This run uses the ASAP7 PDK with modified .lib files. The gates' delay, capacitance and power values were changed, so the results differ from those of the original ASAP7. The other PDK files (.lef, .gds, wire RC) are unchanged.

## src/rtl/accum_sequencer.sv

```systemverilog
// accum_sequencer: drives an external accumulator through a clear/load/add job,
// then reads back sum bytes, add counter and counter carry through a muxed port.
// The sequencer itself performs no arithmetic; it only sequences and captures.
//
// Operand handshake: op_data is transferred on a rising clock edge where
// op_valid=1 and op_ready=1. op_ready is high only in FETCH and does not depend
// on op_valid. The producer may hold op_valid and op_data for any number of
// cycles; the sequencer waits in FETCH as long as needed.
module accum_sequencer #(
  parameter logic [2:0]  SEL_LSB   = 3'd0,
  parameter logic [2:0]  SEL_MSB   = 3'd1,
  parameter logic [2:0]  SEL_CNT   = 3'd2,
  parameter logic [2:0]  SEL_CARRY = 3'd3,
  parameter int unsigned READ_LAT  = 1
) (
  input  logic        clock,
  input  logic        reset,
  input  logic        start,
  input  logic [7:0]  op_count,
  input  logic [7:0]  op_data,
  input  logic        op_valid,
  output logic        op_ready,
  output logic        acc_reset,
  output logic        acc_load,
  output logic        acc_add,
  output logic [7:0]  acc_data,
  output logic [2:0]  acc_sel,
  input  logic [7:0]  acc_rdata,
  output logic        busy,
  output logic        done,
  output logic [15:0] sum,
  output logic [7:0]  add_count,
  output logic        count_carry,
  output logic [2:0]  state_dbg
);

  typedef enum logic [2:0] {
    IDLE  = 3'd0,
    CLEAR = 3'd1,
    FETCH = 3'd2,
    LOAD  = 3'd3,
    ADD   = 3'd4,
    READ  = 3'd5,
    DONE  = 3'd6
  } state_t;

  // Last settle-counter value of a READ step; the capture happens on it.
  localparam logic [2:0] LAT_LAST = 3'(READ_LAT);

  state_t      state_q, state_d;
  logic [7:0]  remaining_q;
  logic [7:0]  acc_data_q;
  logic [2:0]  lat_q;
  logic [1:0]  step_q;
  logic [15:0] sum_q;
  logic [7:0]  add_count_q;
  logic        carry_q;
  logic        read_last;

  assign read_last = (state_q == READ) && (lat_q == LAT_LAST);

  // State register.
  always_ff @(posedge clock) begin
    if (reset) state_q <= IDLE;
    else       state_q <= state_d;
  end

  // Next-state logic; remaining is already known non-zero in FETCH/LOAD/ADD.
  always_comb begin
    state_d = state_q;
    case (state_q)
      IDLE:    if (start) state_d = CLEAR;
      CLEAR:   state_d = (remaining_q != 8'd0) ? FETCH : READ;
      FETCH:   if (op_valid) state_d = LOAD;
      LOAD:    state_d = ADD;
      ADD:     state_d = (remaining_q != 8'd1) ? FETCH : READ;
      READ:    if (read_last && (step_q == 2'd3)) state_d = DONE;
      DONE:    state_d = IDLE;
      default: state_d = IDLE;
    endcase
  end

  // Job datapath: operand counter, operand register, read stepping and captures.
  always_ff @(posedge clock) begin
    if (reset) begin
      remaining_q <= 8'd0;
      acc_data_q  <= 8'd0;
      lat_q       <= 3'd0;
      step_q      <= 2'd0;
      sum_q       <= 16'd0;
      add_count_q <= 8'd0;
      carry_q     <= 1'b0;
    end else begin
      if ((state_q == IDLE) && start) remaining_q <= op_count;
      if (state_q == ADD) remaining_q <= remaining_q - 8'd1;
      if ((state_q == FETCH) && op_valid) acc_data_q <= op_data;
      if (state_q == READ) begin
        if (read_last) begin
          lat_q  <= 3'd0;
          step_q <= step_q + 2'd1;
          case (step_q)
            2'd0: sum_q[7:0]  <= acc_rdata;
            2'd1: sum_q[15:8] <= acc_rdata;
            2'd2: add_count_q <= acc_rdata;
            2'd3: carry_q     <= acc_rdata[0];
            default: ;
          endcase
        end else begin
          lat_q <= lat_q + 3'd1;
        end
      end else begin
        lat_q  <= 3'd0;
        step_q <= 2'd0;
      end
    end
  end

  // Outputs decoded from state; reset clears the accumulator in the same cycle.
  always_comb begin
    op_ready  = (state_q == FETCH);
    acc_reset = reset || (state_q == CLEAR);
    acc_load  = (state_q == LOAD);
    acc_add   = (state_q == ADD);
    busy      = (state_q != IDLE);
    done      = (state_q == DONE);
    acc_sel   = SEL_LSB;
    if (state_q == READ) begin
      case (step_q)
        2'd0:    acc_sel = SEL_LSB;
        2'd1:    acc_sel = SEL_MSB;
        2'd2:    acc_sel = SEL_CNT;
        default: acc_sel = SEL_CARRY;
      endcase
    end
  end

  assign acc_data    = acc_data_q;
  assign sum         = sum_q;
  assign add_count   = add_count_q;
  assign count_carry = carry_q;
  assign state_dbg   = state_q;

endmodule

```

## config.mk

```make
export PLATFORM = asap7
export DESIGN_NAME = accum_sequencer
export DESIGN_NICKNAME = d
export VERILOG_FILES = /design/src/rtl/accum_sequencer.sv
export SDC_FILE = /design/constraint.sdc
export NUM_CORES = 1
export LEC_CHECK = 0
export BC_NLDM_LIB_FILES = /design/modified/asap7sc7p5t_AO_RVT_FF_nldm_211120.lib /design/modified/asap7sc7p5t_INVBUF_RVT_FF_nldm_220122.lib /design/modified/asap7sc7p5t_OA_RVT_FF_nldm_211120.lib /design/modified/asap7sc7p5t_SIMPLE_RVT_FF_nldm_211120.lib /design/modified/asap7sc7p5t_SEQ_RVT_FF_nldm_220123.lib
export BUFFER_PORTS_ARGS = -buffer_cell BUFx3_ASAP7_75t_R
export CAP_MARGIN = 15
export CORE_MARGIN = 2
export CORE_UTILIZATION = 50
export CORNER = BC
export CTS_BUF_LIST = BUFx4_ASAP7_75t_R
export DETAILED_ROUTE_END_ITERATION = 10
export PLACE_DENSITY = 0.89
export SYNTH_ARGS = -nofsm -noshare
export SYNTH_HDL_FRONTEND = slang
export SYNTH_SLANG_ARGS = --single-unit
```

## constraint.sdc

```tcl
# times in ps, capacitances in fF
create_clock -name clock -period 175 [get_ports clock]
set_input_delay 52.5 -clock clock [delete_from_list [all_inputs] [get_ports clock]]
set_output_delay 52.5 -clock clock [all_outputs]
set_load 5 [all_outputs]
```

## asap7_excerpts/config.mk

```make
# From asap7/config.mk (excerpt)
# The design's config.mk overrides what is set with ?=.
export DONT_USE_CELLS          = *x1p*_ASAP7* *xp*_ASAP7*
export DONT_USE_CELLS          += SDF* ICG*
export IO_PLACER_H             ?= M4
export IO_PLACER_V             ?= M5
export PLACE_DENSITY ?= 0.60
export MIN_ROUTING_LAYER       ?= M2
export MIN_CLK_ROUTING_LAYER   ?= M4
export MAX_ROUTING_LAYER       ?= M7
```

## asap7_excerpts/tech.lef

```lef
# From asap7/lef/asap7_tech_1x_201209.lef (excerpt)
LAYER M1
  TYPE ROUTING ;
  DIRECTION VERTICAL ;
  PITCH 0.036 ;
  WIDTH 0.018 ;
END M1
LAYER M2
  TYPE ROUTING ;
  DIRECTION HORIZONTAL ;
  WIDTH 0.018 ;
  PITCH 0.045 0.036 ;
END M2
LAYER M3
  TYPE ROUTING ;
  DIRECTION VERTICAL ;
  PITCH 0.036 ;
  WIDTH 0.018 ;
END M3
LAYER M4
  TYPE ROUTING ;
  DIRECTION HORIZONTAL ;
  PITCH 0.048 ;
  WIDTH 0.024 ;
END M4
LAYER M5
  TYPE ROUTING ;
  DIRECTION VERTICAL ;
  PITCH 0.048 ;
  WIDTH 0.024 ;
END M5
LAYER M6
  TYPE ROUTING ;
  DIRECTION HORIZONTAL ;
  PITCH 0.064 ;
  WIDTH 0.032 ;
END M6
LAYER M7
  TYPE ROUTING ;
  DIRECTION VERTICAL ;
  PITCH 0.064 ;
  WIDTH 0.032 ;
  TYPE ROUTING ;
  DIRECTION VERTICAL ;
END M7
# From asap7/lef/asap7sc7p5t_28_R_1x_220121a.lef (excerpt)
SITE asap7sc7p5t
  CLASS CORE ;
  SIZE 0.054 BY 0.270 ;
END asap7sc7p5t
```

## asap7_excerpts/setRC.tcl

```tcl
# From asap7/setRC.tcl (excerpt)
# Resistance in kohm and capacitance in fF, per um of wire. Final timing uses extracted values instead.
set_layer_rc -layer M2 -resistance 4.62311E-02 -capacitance 1.84542E-01
set_layer_rc -layer M3 -resistance 3.63251E-02 -capacitance 1.53955E-01
set_layer_rc -layer M4 -resistance 2.03083E-02 -capacitance 1.89434E-01
set_layer_rc -layer M5 -resistance 1.93005E-02 -capacitance 1.71593E-01
set_layer_rc -layer M6 -resistance 1.18619E-02 -capacitance 1.76146E-01
set_layer_rc -layer M7 -resistance 1.25311E-02 -capacitance 1.47030E-01
set_wire_rc -signal -resistance 3.23151E-02 -capacitance 1.73323E-01
set_wire_rc -clock -resistance 5.13971E-02 -capacitance 1.44549E-01
```

## asap7_excerpts/modified/cells.lib

```liberty
/* modified .lib (not the original values) */
/* Excerpt of the modified library that the flow read. Cells: for some kinds of gate, the type with
   the most total area after synthesis of run 1. Some cells of the worst setup path after synthesis
   of run 1 are included. Delay tables are given for some arcs of that path, cut to the rows and
   columns near its slews and loads. Where several tables fit an arc's edges, the slowest sets its
   delay; tables that set no delay on this path are left out. Further tables are examples, with
   their first few index points only. All files have the units and conditions of the first.
   Everything else is left out. */
/* /design/modified/asap7sc7p5t_AO_RVT_FF_nldm_211120.lib (modified) */
library (asap7sc7p5t_AO_RVT_FF_nldm_211120) {
  delay_model : table_lookup;
  capacitive_load_unit (1,ff);
  leakage_power_unit : "1pW";
  time_unit : "1ps";
  voltage_unit : "1V";
  input_threshold_pct_fall : 50;
  input_threshold_pct_rise : 50;
  nom_voltage : 0.77;
  output_threshold_pct_fall : 50;
  output_threshold_pct_rise : 50;
  slew_lower_threshold_pct_fall : 10;
  slew_lower_threshold_pct_rise : 10;
  slew_upper_threshold_pct_fall : 90;
  slew_upper_threshold_pct_rise : 90;
  lu_table_template (delay_template_7x7_x1) {
    variable_1 : input_net_transition;
    variable_2 : total_output_net_capacitance;
  }
  cell (AO21x1_ASAP7_75t_R) {
    area : 0.08748;
    leakage_power () {
      value : 62.3315;
    }
    pin (Y) {
      direction : output;
      function : "(A1 * A2) + (B)";
      timing () {
        related_pin : "A1";
        timing_sense : positive_unate;
        timing_type : combinational;
        cell_rise (delay_template_7x7_x1) {
          index_1 ("5, 10, 20");
          index_2 ("0.72, 1.44, 2.88");
          values ( \
            "10.8288, 12.8265, 16.4047", \
            "11.5999, 13.6008, 17.1743", \
            "12.8765, 14.9141, 18.5255" \
          );
        }
      }
    }
    pin (A1) {
      direction : input;
      capacitance : 0.880411;
      rise_capacitance : 0.880411;
      fall_capacitance : 0.868468;
    }
    pin (A2) {
      direction : input;
      capacitance : 0.900526;
      rise_capacitance : 0.900526;
      fall_capacitance : 0.900281;
    }
    pin (B) {
      direction : input;
      capacitance : 0.900937;
      rise_capacitance : 0.890082;
      fall_capacitance : 0.900937;
    }
  }
}
/* /design/modified/asap7sc7p5t_INVBUF_RVT_FF_nldm_220122.lib (modified) */
library (asap7sc7p5t_INVBUF_RVT_FF_nldm_211120) {
  lu_table_template (delay_template_7x7_x1) {
    variable_1 : input_net_transition;
    variable_2 : total_output_net_capacitance;
  }
  cell (BUFx12f_ASAP7_75t_R) {
    area : 0.26244;
    leakage_power () {
      value : 365.302;
    }
    pin (Y) {
      direction : output;
      function : "A";
      timing () {
        related_pin : "A";
        timing_sense : positive_unate;
        timing_type : combinational;
        cell_fall (delay_template_7x7_x1) {
          index_1 ("10, 20, 40");
          index_2 ("5.76, 11.52");
          values ( \
            "11.4995, 12.9505", \
            "13.9977, 15.4599", \
            "17.6162, 19.1533" \
          );
        }
      }
    }
    pin (A) {
      direction : input;
      capacitance : 3.09608;
      rise_capacitance : 3.09608;
      fall_capacitance : 3.09032;
    }
  }
  cell (BUFx6f_ASAP7_75t_R) {
    area : 0.1458;
    pin (Y) {
      direction : output;
      function : "A";
      timing () {
        related_pin : "A";
        timing_sense : positive_unate;
        timing_type : combinational;
        cell_fall (delay_template_7x7_x1) {
          index_1 ("10, 20, 40");
          index_2 ("2.88, 5.76, 11.52");
          values ( \
            "11.093, 12.4368, 14.7284", \
            "13.6457, 15.0103, 17.2599", \
            "17.3094, 18.7497, 21.1036" \
          );
        }
      }
    }
    pin (A) {
      direction : input;
      capacitance : 1.58646;
      rise_capacitance : 1.58646;
      fall_capacitance : 1.58225;
    }
  }
  cell (INVx1_ASAP7_75t_R) {
    area : 0.04374;
    leakage_power () {
      value : 37.1825;
    }
    pin (Y) {
      direction : output;
      function : "!A";
      timing () {
        related_pin : "A";
        timing_sense : negative_unate;
        timing_type : combinational;
        cell_rise (delay_template_7x7_x1) {
          index_1 ("5, 10, 20");
          index_2 ("0.72, 1.44, 2.88");
          values ( \
            "4.11845, 5.68443, 8.75088", \
            "5.29046, 7.01793, 10.0706", \
            "6.94907, 9.24368, 12.8594" \
          );
        }
      }
    }
    pin (A) {
      direction : input;
      capacitance : 0.676879;
      rise_capacitance : 0.676841;
      fall_capacitance : 0.676879;
    }
  }
}
/* /design/modified/asap7sc7p5t_OA_RVT_FF_nldm_211120.lib (modified) */
library (asap7sc7p5t_OA_RVT_FF_nldm_211120) {
  lu_table_template (delay_template_7x7_x1) {
    variable_1 : input_net_transition;
    variable_2 : total_output_net_capacitance;
  }
  power_lut_template (power_template_7x7_x1) {
    variable_1 : input_transition_time;
    variable_2 : total_output_net_capacitance;
  }
  cell (OA211x2_ASAP7_75t_R) {
    area : 0.11664;
    leakage_power () {
      value : 94.4882;
    }
    pin (Y) {
      direction : output;
      function : "(A1 * B * C) + (A2 * B * C)";
      timing () {
        related_pin : "B";
        timing_sense : positive_unate;
        timing_type : combinational;
        when : "(A1 * !A2 * C)";
        cell_rise (delay_template_7x7_x1) {
          index_1 ("5, 10, 20");
          index_2 ("1.44, 2.88, 5.76");
          values ( \
            "16.1881, 18.5158, 22.3849", \
            "17.0138, 19.3408, 23.2116", \
            "18.7432, 21.0706, 24.9382" \
          );
        }
      }
      internal_power () {
        related_pin : "C";
        when : "(!A1 * A2 * B)";
        rise_power (power_template_7x7_x1) {
          index_1 ("5, 10, 20");
          index_2 ("1.44, 2.88");
          values ( \
            "0.246708, 0.253158", \
            "0.244421, 0.250652", \
            "0.241581, 0.246845" \
          );
        }
      }
    }
    pin (A1) {
      direction : input;
      capacitance : 0.703516;
      rise_capacitance : 0.697631;
      fall_capacitance : 0.703516;
    }
    pin (A2) {
      direction : input;
      capacitance : 0.741545;
      rise_capacitance : 0.741087;
      fall_capacitance : 0.741545;
    }
    pin (B) {
      direction : input;
      capacitance : 0.568122;
      rise_capacitance : 0.568122;
      fall_capacitance : 0.559378;
    }
    pin (C) {
      direction : input;
      capacitance : 0.581439;
      rise_capacitance : 0.581439;
      fall_capacitance : 0.570885;
    }
  }
}
/* /design/modified/asap7sc7p5t_SIMPLE_RVT_FF_nldm_211120.lib (modified) */
library (asap7sc7p5t_SIMPLE_RVT_FF_nldm_250407) {
  lu_table_template (delay_template_7x7) {
    variable_1 : input_net_transition;
    variable_2 : total_output_net_capacitance;
  }
  power_lut_template (power_template_7x7) {
    variable_1 : input_transition_time;
    variable_2 : total_output_net_capacitance;
  }
  cell (AND3x1_ASAP7_75t_R) {
    area : 0.08748;
    cell_leakage_power : 67.7064;
    leakage_power () {
      value : 67.7064;
    }
    pin (Y) {
      direction : output;
      function : "(A * B * C)";
      timing () {
        related_pin : "A";
        timing_sense : positive_unate;
        timing_type : combinational;
        cell_rise (delay_template_7x7) {
          index_1 ("5, 10");
          index_2 ("0.72, 1.44, 2.88");
          values ( \
            "16.9965, 19.7588, 24.4757", \
            "18.3515, 21.0985, 25.808" \
          );
        }
      }
    }
    pin (A) {
      direction : input;
      capacitance : 0.601056;
      rise_capacitance : 0.600228;
      fall_capacitance : 0.601056;
    }
    pin (B) {
      direction : input;
      capacitance : 0.563451;
      rise_capacitance : 0.563451;
      fall_capacitance : 0.553174;
    }
    pin (C) {
      direction : input;
      capacitance : 0.593784;
      rise_capacitance : 0.593784;
      fall_capacitance : 0.5828;
    }
  }
  cell (NAND2x1_ASAP7_75t_R) {
    area : 0.08748;
    cell_leakage_power : 51.116;
    leakage_power () {
      value : 51.116;
    }
    pin (Y) {
      direction : output;
      function : "(!A) + (!B)";
      timing () {
        related_pin : "B";
        timing_sense : negative_unate;
        timing_type : combinational;
        cell_rise (delay_template_7x7) {
          index_1 ("5, 10, 20");
          index_2 ("0.72, 1.44, 2.88");
          values ( \
            "4.7345, 6.31719, 9.33067", \
            "5.93094, 7.53646, 10.5566", \
            "7.63511, 9.7584, 13.1212" \
          );
        }
      }
      internal_power () {
        related_pin : "B";
        rise_power (power_template_7x7) {
          index_1 ("5, 10");
          index_2 ("0.72, 1.44, 2.88");
          values ( \
            "0.258992, 0.283162, 0.305277", \
            "0.236216, 0.257186, 0.281577" \
          );
        }
      }
    }
    pin (A) {
      direction : input;
      capacitance : 1.39188;
      rise_capacitance : 1.39188;
      fall_capacitance : 1.34845;
    }
    pin (B) {
      direction : input;
      capacitance : 1.39391;
      rise_capacitance : 1.39183;
      fall_capacitance : 1.39391;
    }
  }
  cell (NOR2x1_ASAP7_75t_R) {
    area : 0.08748;
    cell_leakage_power : 33.9459;
    leakage_power () {
      value : 33.9459;
    }
    pin (Y) {
      direction : output;
      function : "(!A * !B)";
      timing () {
        related_pin : "A";
        timing_sense : negative_unate;
        timing_type : combinational;
        cell_rise (delay_template_7x7) {
          index_1 ("5, 10");
          index_2 ("0.72, 1.44, 2.88");
          values ( \
            "5.49154, 7.02048, 10.0109", \
            "6.47794, 8.05568, 11.061" \
          );
        }
      }
    }
    pin (A) {
      direction : input;
      capacitance : 1.07855;
      rise_capacitance : 1.04222;
      fall_capacitance : 1.07855;
    }
    pin (B) {
      direction : input;
      capacitance : 1.09315;
      rise_capacitance : 1.09315;
      fall_capacitance : 1.09121;
    }
  }
  cell (OR3x1_ASAP7_75t_R) {
    area : 0.08748;
    cell_leakage_power : 51.6928;
    leakage_power () {
      value : 51.6928;
    }
    pin (Y) {
      direction : output;
      function : "(A) + (B) + (C)";
      timing () {
        related_pin : "C";
        timing_sense : positive_unate;
        timing_type : combinational;
        cell_fall (delay_template_7x7) {
          index_1 ("20, 40");
          index_2 ("1.44, 2.88");
          values ( \
            "22.8983, 26.8177", \
            "25.3229, 29.3555" \
          );
        }
      }
    }
    pin (A) {
      direction : input;
      capacitance : 0.92171;
      rise_capacitance : 0.92171;
      fall_capacitance : 0.919978;
    }
    pin (B) {
      direction : input;
      capacitance : 0.864594;
      rise_capacitance : 0.848059;
      fall_capacitance : 0.864594;
    }
    pin (C) {
      direction : input;
      capacitance : 0.911238;
      rise_capacitance : 0.89276;
      fall_capacitance : 0.911238;
    }
  }
  cell (OR5x2_ASAP7_75t_R) {
    area : 0.13122;
    pin (Y) {
      direction : output;
      function : "(A) + (B) + (C) + (D) + (E)";
      timing () {
        related_pin : "B";
        timing_sense : positive_unate;
        timing_type : combinational;
        cell_fall (delay_template_7x7) {
          index_1 ("5, 10, 20");
          index_2 ("2.88, 5.76, 11.52");
          values ( \
            "35.3512, 40.6178, 49.1207", \
            "36.2658, 41.5308, 50.0313", \
            "38.1675, 43.4345, 51.9276" \
          );
        }
      }
    }
    pin (A) {
      direction : input;
      capacitance : 0.799841;
      rise_capacitance : 0.799841;
      fall_capacitance : 0.797724;
    }
    pin (B) {
      direction : input;
      capacitance : 0.736786;
      rise_capacitance : 0.720758;
      fall_capacitance : 0.736786;
    }
    pin (C) {
      direction : input;
      capacitance : 0.733981;
      rise_capacitance : 0.716979;
      fall_capacitance : 0.733981;
    }
    pin (D) {
      direction : input;
      capacitance : 0.733806;
      rise_capacitance : 0.715748;
      fall_capacitance : 0.733806;
    }
    pin (E) {
      direction : input;
      capacitance : 0.792988;
      rise_capacitance : 0.773893;
      fall_capacitance : 0.792988;
    }
  }
  cell (TIELOx1_ASAP7_75t_R) {
    area : 0.04374;
    cell_leakage_power : 1.67142;
    leakage_power () {
      value : 1.67142;
    }
    pin (L) {
      direction : output;
      function : "0";
    }
  }
  cell (XNOR2x2_ASAP7_75t_R) {
    area : 0.16038;
    cell_leakage_power : 114.23;
    leakage_power () {
      value : 114.23;
    }
    pin (Y) {
      direction : output;
      function : "(A * B) + (!A * !B)";
      timing () {
        related_pin : "A";
        timing_sense : non_unate;
        timing_type : combinational;
        cell_rise (delay_template_7x7) {
          index_1 ("5, 10");
          index_2 ("1.44, 2.88");
          values ( \
            "25.7118, 28.5233", \
            "27.1445, 29.9627" \
          );
        }
      }
    }
    pin (A) {
      direction : input;
      capacitance : 1.03895;
      rise_capacitance : 1.0328;
      fall_capacitance : 1.03895;
    }
    pin (B) {
      direction : input;
      capacitance : 0.973766;
      rise_capacitance : 0.973766;
      fall_capacitance : 0.881488;
    }
  }
}
/* /design/modified/asap7sc7p5t_SEQ_RVT_FF_nldm_220123.lib (modified) */
library (asap7sc7p5t_SEQ_RVT_FF_nldm_220123) {
  lu_table_template (delay_template_7x7) {
    variable_1 : input_net_transition;
    variable_2 : total_output_net_capacitance;
  }
  power_lut_template (passive_power_template_7x1) {
    variable_1 : input_transition_time;
  }
  cell (DFFHQNx1_ASAP7_75t_R) {
    area : 0.2916;
    leakage_power () {
      value : 110.01;
    }
    pin (QN) {
      direction : output;
      function : "IQN";
      timing () {
        related_pin : "CLK";
        timing_sense : non_unate;
        timing_type : rising_edge;
        cell_fall (delay_template_7x7) {
          index_1 ("5, 10");
          index_2 ("1.44, 2.88, 5.76");
          values ( \
            "25.7681, 29.9272, 36.3064", \
            "26.8683, 31.0284, 37.4069" \
          );
        }
      }
    }
    pin (CLK) {
      direction : input;
      capacitance : 0.53245;
      rise_capacitance : 0.527798;
      fall_capacitance : 0.53245;
      internal_power () {
        when : "(!D * !QN)";
        fall_power (passive_power_template_7x1) {
          index_1 ("5, 10, 20");
          values ( \
            "0.788333, 0.78197, 0.776306" \
          );
        }
      }
    }
    pin (D) {
      direction : input;
      capacitance : 0.633777;
      rise_capacitance : 0.633777;
      fall_capacitance : 0.631641;
    }
    ff (IQN,IQNN) {
      clocked_on : "CLK";
      next_state : "!D";
    }
  }
}
```

# results with the modified .lib
## Use of the excerpt's cells after synthesis of run 1

Cells by type:

| cell | number | area of all instances (sq um) |
|---|---|---|
| DFFHQNx1 | 49 | 14.288 |
| OA211x2 | 35 | 4.082 |
| NAND2x1 | 42 | 3.674 |
| INVx1 | 48 | 2.100 |
| OR3x1 | 11 | 0.962 |
| AO21x1 | 10 | 0.875 |
| AND3x1 | 9 | 0.787 |
| BUFx12f | 3 | 0.787 |
| BUFx6f | 4 | 0.583 |
| NOR2x1 | 6 | 0.525 |
| XNOR2x2 | 3 | 0.481 |
| OR5x2 | 1 | 0.131 |
| TIELOx1 | 1 | 0.044 |
| types not in the excerpt (20) | 57 | 5.905 |
| all cells | 279 | 35.225 |

## Worst setup path after synthesis of run 1, arc by arc

Ideal clock, no wire load.

- Kind: register to register
- Clock arrival at the launching flip-flop: 0.0 ps

Arcs:

| cell | timing arc | edge in and out | input slew (ps) | output load (fF) | cell delay (ps) |
|---|---|---|---|---|---|
| DFFHQNx1 | CLK to QN | rise to fall | 0.0 | 4.45 | 32.3 |
| BUFx6f | A to Y | fall to fall | 23.1 | 7.41 | 16.2 |
| OR5x2 | B to Y | fall to fall | 8.4 | 5.64 | 41.0 |
| OR3x1 | C to Y | fall to fall | 23.3 | 1.58 | 23.7 |
| BUFx6f | A to Y | fall to fall | 11.9 | 11.45 | 15.2 |
| BUFx12f | A to Y | fall to fall | 10.9 | 8.72 | 12.5 |
| NAND2x1 | B to Y | fall to rise | 6.6 | 0.57 | 4.8 |
| OA211x2 | B to Y | rise to rise | 8.1 | 0.63 | 15.4 |

- Arrival: 161.1 ps
- Required time: 164.2 ps
- Setup slack: 3.1 ps

# results with the modified .lib
==> results of run 1 <==
[synth_stat cells, drive strengths merged]
library cell and instances:
INV 50, DFFHQN 49, NAND2 43, OA211 35
BUF 20, OR3 12, AO21 10, AND3 9
AND2 8, OA21 7, NOR2 6, AOI21 5
OAI21 3, OR2 3, XNOR2 3, AND4 2
AND5 2, AO221 2, AOI211 2, OAI22 2
AO22 1, AO32 1, OR4 1, OR5 1
TIELO 1, XOR2 1
[cell families after synthesis]
family                    count (synthesis)  synth area share [%]
DFF                                      49                  40.6
other                                     1                 0.124
xor gates and xnor gates                  4                  1.82
and+or+nand+nor                          87                  22.3
buffers and inverters                    70                  13.1
AOI/OAI and AO/OA                        68                  22.1
[registers in the layout, indices dropped and copies added (netlist names)]
signal and flops:
state_dbg 3, count_carry 1, acc_data 8, remaining_q 8
add_count 8, step_q 2, lat_q 3, sum 16
[timing repair]
action,CTS,global route
gates resized for setup,12,1
hold buffers,0,0
pin swaps,2,2
setup buffers,9,0
endpoints found under the setup margin,8,8
[area by class of cell]
class / count / area (um2)
clock inverters: 2 / 0.131
flip-flops and latches: 49 / 14.3
multi-input cells: 159 / 16.4
repair buffers: 98 / 9.10
clock buffers: 5 / 0.510
fillers: 344 / 22.9
well taps: 60 / 1.75
tie cells: 1 / 0.0437
inverters: 50 / 2.25
[per-stage QoR]
stage	setup TNS, ps	setup WS, ps	total power, mW
floorplan	0	3.07	1.05
finish	-75.9	-13.0	1.49
detailed placement	0	14.7	1.21
global placement	0	15.8	1.21
CTS	-76.7	-14.0	1.49
global route	-107	-17.2	1.53
[report_power, final]
part / switching [mW] / internal, mW
registers: 0.0407 / 0.532
clock network: 0.137 / 0.103
logic: 0.325 / 0.356
total: 0.503 / 0.991
[final timing paths]
path	start	end	slack (ps)	cells after the start
setup reg to reg	lat_q[2]	sum[5]	15	6
setup / recovery	state_dbg[0]	acc_sel[0]	-13	4
hold reg to reg	remaining_q[2]	remaining_q[2]	40	2
hold / removal	op_data[6]	acc_data[6]	33	2
[metal layers]
metal / global-route usage [%] / up-vias / share of wire (%)
M1: - / 1083 / -
M4: 2.67 / 31 / 12
M5: 2.20 / 2 / 5.2
M3: 10.5 / 171 / 43
M7: 0 / - / 0
M2: 13.3 / 1383 / 40
M6: 0 / 0 / 0
==> results by group, run 1 <==
Pwr
  – Leak Pwr: about 24 nW
  – P per Cell Area: 33600 nW/um2
  – Worst VDD drop: 9.46 mV

Cells and area
  – Ant diodes: 0
  – Most frequent cells in the layout: BUFx3 (89), DFFHQNx1 (48), INVx1 (47)
  – Fin cells: between 400 and 500
  – Area growth syn-to-layout: 26.3%
  – Final net count: between 300 and 400
  – Post-route cell area: ~44 um2
  – Leading cell type in the layout, fill and taps excluded: BUFx3
  – Core Util, Final: between 60% and 70%
  – Share of cells above drive strength 1: between 40% and 50%

Synth
  – Mean post-synth cell area: approximately 0.13 um2
  – Synth warn: 1
  – Yosys top cell by area: DFFHQNx1
  – Mapped Nets: a little over 300
  – Register bit count reported by yosys: about 50
  – Unique masters post-synth: 33
  – Mapped Area: roughly 35 um2
  – Top cells by area, synth: DFFHQNx1 (41%), OA211x2 (12%), NAND2x1 (10%), INVx1 (6.0%), OR3x1 (2.7%)
  – Register area share after synthesis: 40.6%
  – Synthesized netlist cell count: 279
  – Post-synth top area share: 40.6%

STA
  – Final worst slack: -13.0 ps
  – Slew headroom: between 80 and 90%
  – Worst-Margin Slew: about 43 ps
  – Worst hold slack: about 33 ps
  – Hold Fails Final Rpt: 0
  – Top achievable clock speed: between 5000 and 6000 MHz
  – Post-layout min period: between 150 and 200 ps
  – Clk_skew: 2.04 ps
  – Tcrit/Tclk final: 107%
  – Unrepaired setup endpoints after global routing: yes
  – Final setup viols: 8
  – Max Slew Vio Count: 0

Setup path
  – Critical path class: reg2out
  – Critical path's slowest cell: DFFHQNx2
  – Largest stage delay, worst path: roughly 37 ps
  – Setup crit end kind: primary output
  – CP Cell Sequence: BUFx6f > OR3x2 > NOR2x1 > BUFx3
  – Crit path buf inv count: 2
  – Critical Path Fanout Max: 6
  – Crit-path leading delay family: flip-flops
  – Critical Path RT: between 100 and 150 ps
  – Crit path DAT: between 100 and 150 ps
  – Critical Path Start Type: flip-flop

Detailed routing
  – DRT Pass-1 Iters: 4
  – Routed Antenna Nets: 0
  – Length of routed wiring on M2: ~290 um
  – M4 wire length: between 80 and 90 um
  – Iter 0 DRT Violations: 65
  – Detail-routed net length per standard cell: 1.75 um
  – WL M3: between 300 and 400 um
  – DR vias/cell: approximately 6.3
  – DRT Wirelength: about 740 um
  – Residual DRC: 0
  – Total number of vias: between 2000 and 3000

Placed design
  – Cells after DPL: 409
  – Dpl hpwl: 580 um
  – PortBufs: just over 70
  – Gpl congestion: approximately 0.55
  – Placed Area: 42.7 um2

Clock tree
  – Root Buffer: BUFx4
  – Clock transition at the registers of the reported paths: between 15 and 20 ps
  – Max Root-Sink Buffers: 2
  – Worst-skew pair later-pin latency: ~36 ps
  – H-tree levels: 2
  – CTS tree: built
  – CTS Sinks: 49
  – CTS buffer count: 5

Floorplan
  – FP Rows: 30
  – Top-level I/O count: 73
  – Die Y-Extent: approximately 12 um
  – Initial Util: a little over half
  – Die Footprint: roughly 150 um2
  – Total core area: 67.4 um2
  – Die width: between 10 and 15 um

GRT
  – Total track usage: about 5.8%
  – First-pass GRT wire length: between 1000 and 1500 um
  – Largest net degree at the start of global routing: 27
  – Gr ovfl total: 0
  – Vias in the first global route: ~2500

Outcome
  – Failing checks: setup timing
  – Outcome: finished with violations

Hold path
  – Hold Crit Class: in2reg

Run
  – Max-cap violations: 0
No activity file was read; power rests on OpenSTA's default activity.
==> run 2: changes to the inputs <==
Settings changed: CELL_PAD_IN_SITES_DETAIL_PLACEMENT from default to 1, CELL_PAD_IN_SITES_GLOBAL_PLACEMENT from default to 1, CORE_UTILIZATION 50 to 38, PLACE_DENSITY 0.89 to 0.88, SETUP_SLACK_MARGIN from default to 15.0.
# results with the modified .lib
==> results by group, run 2 (synthesis results as in run 1) <==
Detailed routing
  – DR vias/cell: ~6.0
  – WL M3: ~410 um
  – Detail-routed net length per standard cell: 1.93 um
  – Total number of vias: approximately 2700
  – DRT Wirelength: between 800 and 900 um
  – M4 wire length: about 80 um
  – Routed Antenna Nets: 0
  – Residual DRC: 0
  – Length of routed wiring on M2: between 300 and 400 um
  – Iter 0 DRT Violations: between 60 and 70
  – DRT Pass-1 Iters: 2

Clock tree
  – Worst-skew pair later-pin latency: 38 ps
  – Root Buffer: BUFx4
  – CTS Sinks: just under 50
  – Clock transition at the registers of the reported paths: 23 ps
  – Max Root-Sink Buffers: 2
  – CTS tree: built
  – CTS buffer count: 5
  – H-tree levels: 2
  – CTS Hold Bufs: 0

Floorplan
  – Initial Util: between 30% and 40%
  – Top-level I/O count: between 70 and 80
  – Die Y-Extent: ~14 um
  – Die Footprint: approximately 190 um2
  – Die width: approximately 14 um
  – FP Rows: 35
  – Total core area: 90.3 um2

Placed design
  – Cells after DPL: between 400 and 500
  – Placement Setup Slack: between 10 and 15 ps
  – Dpl hpwl: approximately 640 um
  – Gpl congestion: approximately 0.53
  – PortBufs: approximately 70

Cells and area
  – Core Util, Final: between 50% and 60%
  – Share of cells above drive strength 1: between 50% and 60%
  – Most frequent cells in the layout: BUFx3 (88), DFFHQNx1 (48), INVx1 (46)
  – Leading cell type in the layout, fill and taps excluded: BUFx3
  – Final net count: 403
  – Fin cells: ~450
  – Area growth syn-to-layout: 33.6%
  – Max reg flops: 16
  – Ant diodes: 0

STA
  – Setup tns final: -121 ps
  – Max Slew Vio Count: 0
  – Final worst slack: -17.9 ps
  – Post-layout min period: roughly 190 ps
  – Clk_skew: between 3 and 4 ps
  – Worst-Margin Slew: around 57 ps
  – Worst hold slack: just over 30 ps
  – Slew headroom: just over 80%
  – Final setup viols: 8
  – Top achievable clock speed: between 5000 and 6000 MHz
  – Hold Fails Final Rpt: 0
  – Unrepaired setup endpoints after global routing: yes
  – Tcrit/Tclk final: 110%

GRT
  – Largest net degree at the start of global routing: 34
  – Gr ovfl total: 0
  – First-pass GRT wire length: 1350 um
  – Vias in the first global route: 2732
  – Total track usage: under 10%

Setup path
  – Critical Path Fanout Max: 5
  – CP Cell Sequence: BUFx6f > OR3x2 > NOR2x2 > BUFx6f
  – Setup crit end kind: primary output
  – Critical Path Most Common Cell: BUFx6f
  – Critical path class: reg2out
  – Critical Path RT: 123 ps
  – Largest stage delay, worst path: 38 ps
  – Crit path DAT: between 100 and 150 ps
  – Critical path's slowest cell: DFFHQNx2
  – Critical Path Start Type: flip-flop

Pwr
  – Worst VDD drop: between 8 and 9 mV
  – Leak Pwr: roughly 26 nW
  – P per Cell Area: 34700 nW/um2

Run
  – Max-cap violations: 0

Hold path
  – Hold Crit Class: in2reg

Outcome
  – Failing checks: setup timing
  – Outcome: finished with violations
## run 2: metrics by stage
step	area [um2]	total power [mW]
6_report	47.1	1.63
5_1_grt	47.1	1.67
4_1_cts	46.3	1.58
3_5_place_dp	43.0	1.21
3_3_place_gp	43.0	1.20
2_1_floorplan	35.5	1.06
## run 2: power breakdown
group / internal, mW / total (mW) / leakage, nW / switching (mW)
clock network: 0.112 / 0.274 / 0.541 / 0.163
logic: 0.432 / 0.785 / 19.8 / 0.353
registers: 0.531 / 0.571 / 5.91 / 0.0407
total: 1.07 / 1.63 / 26.3 / 0.557
## run 2: timing repair
item | 4_1_cts | 5_1_grt
setup endpoints to repair | 24 | 39
setup buffers | 16 | 6
pin swaps | 7 | 10
resized for setup | 17 | 6
cloned | 1 | 0
## run 2: path summary, 6_finish.rpt
| check | startpoint | to | slack (ps) | cells past startpoint |
|---|---|---|---|---|
| max | state_dbg[0] | acc_sel[0] | -18 | 4 |
| min | acc_rdata[4] | add_count[4] | 31 | 2 |
| max reg2reg | state_dbg[1] | remaining_q[5] | 10 | 9 |
| min reg2reg | remaining_q[2] | remaining_q[2] | 40 | 2 |
## run 2: cell type report
class	instances	area [um2]
fillers	660	43.3
multi-input cells	159	16.7
flip-flops and latches	49	14.3
repair buffers	109	10.7
inverters	50	2.27
well taps	70	2.04
clock buffers	5	0.510
clock inverters	3	0.510
tie cells	1	0.0437
## run 2: worst max-delay path, delay by kind of cell, from the launching register on
family	cells	cell delay, ps
buffers and inverters	2	26
flip-flops	1	38
AND/OR/NAND/NOR	2	36
## run 2: metal layers
metal | vias to the layer above | share of wire, % | global-route usage (%)
M2 | 1392 | 39 | 11.7
M3 | 134 | 47 | 11.4
M6 | 0 | 0 | 0
M5 | 0 | 4.3 | 1.57
M1 | 1106 | - | -
M7 | - | 0 | 0
M4 | 31 | 9.3 | 2.58
==> run 3: changes to the inputs <==
--- a/constraint.sdc
+++ b/constraint.sdc
@@ -4,2 +4,2 @@
 set_output_delay 52.5 -clock clock [all_outputs]
-set_load 5 [all_outputs]
+set_load 0.5 [all_outputs]
# results with the modified .lib
==> results by group, run 3 (synthesis results as in run 1) <==
Outcome
  – Outcome: finished with violations
  – Failing checks: setup timing

Placed design
  – PortBufs: 71
  – Gpl congestion: 0.534
  – Cells after DPL: 417
  – Dpl hpwl: ~640 um

Cells and area
  – Most frequent cells in the layout: BUFx3 (93), DFFHQNx1 (48), INVx1 (46)
  – Share of cells above drive strength 1: between 40 and 50%
  – Fin cells: 447
  – Leading cell type in the layout, fill and taps excluded: BUFx3
  – Ant diodes: 0
  – Max reg flops: 16
  – Final net count: ~400
  – Layout fillers: about 660
  – Area growth syn-to-layout: 31.8%

Clock tree
  – CTS tree: built
  – CTS Hold Bufs: 0
  – H-tree levels: 2
  – Max Root-Sink Buffers: 2
  – Root Buffer: BUFx4
  – Worst-skew pair later-pin latency: ~37 ps
  – Clock transition at the registers of the reported paths: about 20 ps
  – CTS Sinks: slightly below 50
  – CTS buffer count: 5

Detailed routing
  – Total number of vias: ~2700
  – Detail-routed net length per standard cell: about 1.9 um
  – Iter 0 DRT Violations: 45
  – Routed Antenna Nets: 0
  – DR vias/cell: 5.99
  – DRT Pass-1 Iters: 3
  – DRT Wirelength: approximately 860 um
  – Residual DRC: 0

STA
  – Unrepaired setup endpoints after global routing: yes
  – Worst-Margin Slew: approximately 42 ps
  – Worst hold slack: 31.8 ps
  – Final setup viols: 13
  – Slew headroom: between 80 and 90%
  – Clk_skew: 3.18 ps
  – Top achievable clock speed: 5340 MHz
  – Hold Fails Final Rpt: 0
  – Final worst slack: -12.4 ps
  – Post-layout min period: between 150 and 200 ps
  – Tcrit/Tclk final: 107%
  – Max Slew Vio Count: 0

Setup path
  – Critical Path Fanout Max: 7
  – Critical Path Start Type: flip-flop
  – CP Cell Sequence: BUFx6f > OR3x1 > INVx1 > BUFx3
  – Crit path DAT: approximately 130 ps
  – Largest stage delay, worst path: between 40 and 50 ps
  – Critical path class: reg2out
  – Critical Path RT: ~120 ps
  – Critical path's slowest cell: DFFHQNx2
  – Setup crit end kind: primary output

GRT
  – Gr ovfl total: 0
  – Largest net degree at the start of global routing: 26
  – Total track usage: 5.51%
  – First-pass GRT wire length: approximately 1300 um
  – Vias in the first global route: 2753

Pwr
  – Worst VDD drop: around 8.7 mV
  – P per Cell Area: between 30000 and 40000 nW/um2
  – Leak Pwr: about 26 nW
  – Power after layout: 1.54 mW

Floorplan
  – Top-level I/O count: 73
  – Die Y-Extent: approximately 14 um
  – Die width: 13.6 um
  – Total core area: between 90 and 100 um2
  – Initial Util: around 40%
  – Die Footprint: ~190 um2
  – FP Rows: 35

Run
  – Max-cap violations: 0

Hold path
  – Hold Crit Class: in2reg
==> run 3: changes by cell type in the layout (fill, tap and decap cells not counted), moves of 2 or more <==
cell    delta
BUFx2      +2
INVx3      -2
BUFx6f     -7
AND2x4     -2
INVx4      +3
AND2x2     +2
BUFx3      +5
==> run 3: worst paths after layout <==
path / from / end / slack (ps) / cells past startpoint
worst min register to register: remaining_q[2] / remaining_q[2] / 39 / 2
worst max register to register: state_dbg[1] / sum[7] / -1 / 8
worst min-delay path: op_data[4] / acc_data[4] / 32 / 2
worst max-delay path: state_dbg[0] / acc_load / -12 / 4
==> run 3: what timing repair did <==
item / 4_1_cts / 5_1_grt
pin swaps: 35 / 30
endpoints found under the setup margin: 19 / 38
gates resized for setup: 20 / 4
setup buffers: 16 / 3
cloned: 1 / 2
==> run 3: final cells by class <==
type / instances / area, um2 / area share [%]
Multi-Input combinational cell: 159 / 16.6 / 35.8
Sequential cell: 49 / 14.3 / 30.8
Timing Repair Buffer: 110 / 10.3 / 22.3
Inverter: 50 / 2.33 / 5.02
Tap cell: 70 / 2.04 / 4.40
Clock buffer: 5 / 0.510 / 1.10
Clock inverter: 3 / 0.262 / 0.565
Tie cell: 1 / 0.0437 / 0.0942
==> run 3: layer usage <==
layer	global-route usage (%)	up-vias	routed length, um
M1	-	1108	-
M2	11.5	1414	340
M3	11.0	122	395
M5	1.75	0	35
M6	0	0	0
M7	0	-	0
M4	2.58	34	84
==> run 3: where the power goes <==
group	internal (mW)	switching (mW)
clock network	0.108	0.154
logic	0.417	0.287
registers	0.531	0.0450
==> run 3: per-stage QoR <==
| stage | instance area [um2] | utilization (%) | worst slack (ps) | setup TNS, ps |
|---|---|---|---|---|
| after floorplan | 35.2 | - | 5.57 | 0 |
| after global placement | 42.9 | 47.5 | 13.7 | 0 |
| after detailed placement | 42.9 | 47.5 | 12.0 | 0 |
| after CTS | 45.9 | 50.8 | -11.2 | -61.1 |
| after global routing | 46.4 | 51.4 | -16.5 | -147 |
| final | 46.4 | 51.4 | -12.4 | -70.1 |
==> run 3: critical path, delay by kind of cell, from the launching register on <==
kind | cells | cell delay, ps
flip-flops | 1 | 43
buffers and inverters | 3 | 32
AND/OR/NAND/NOR | 1 | 21
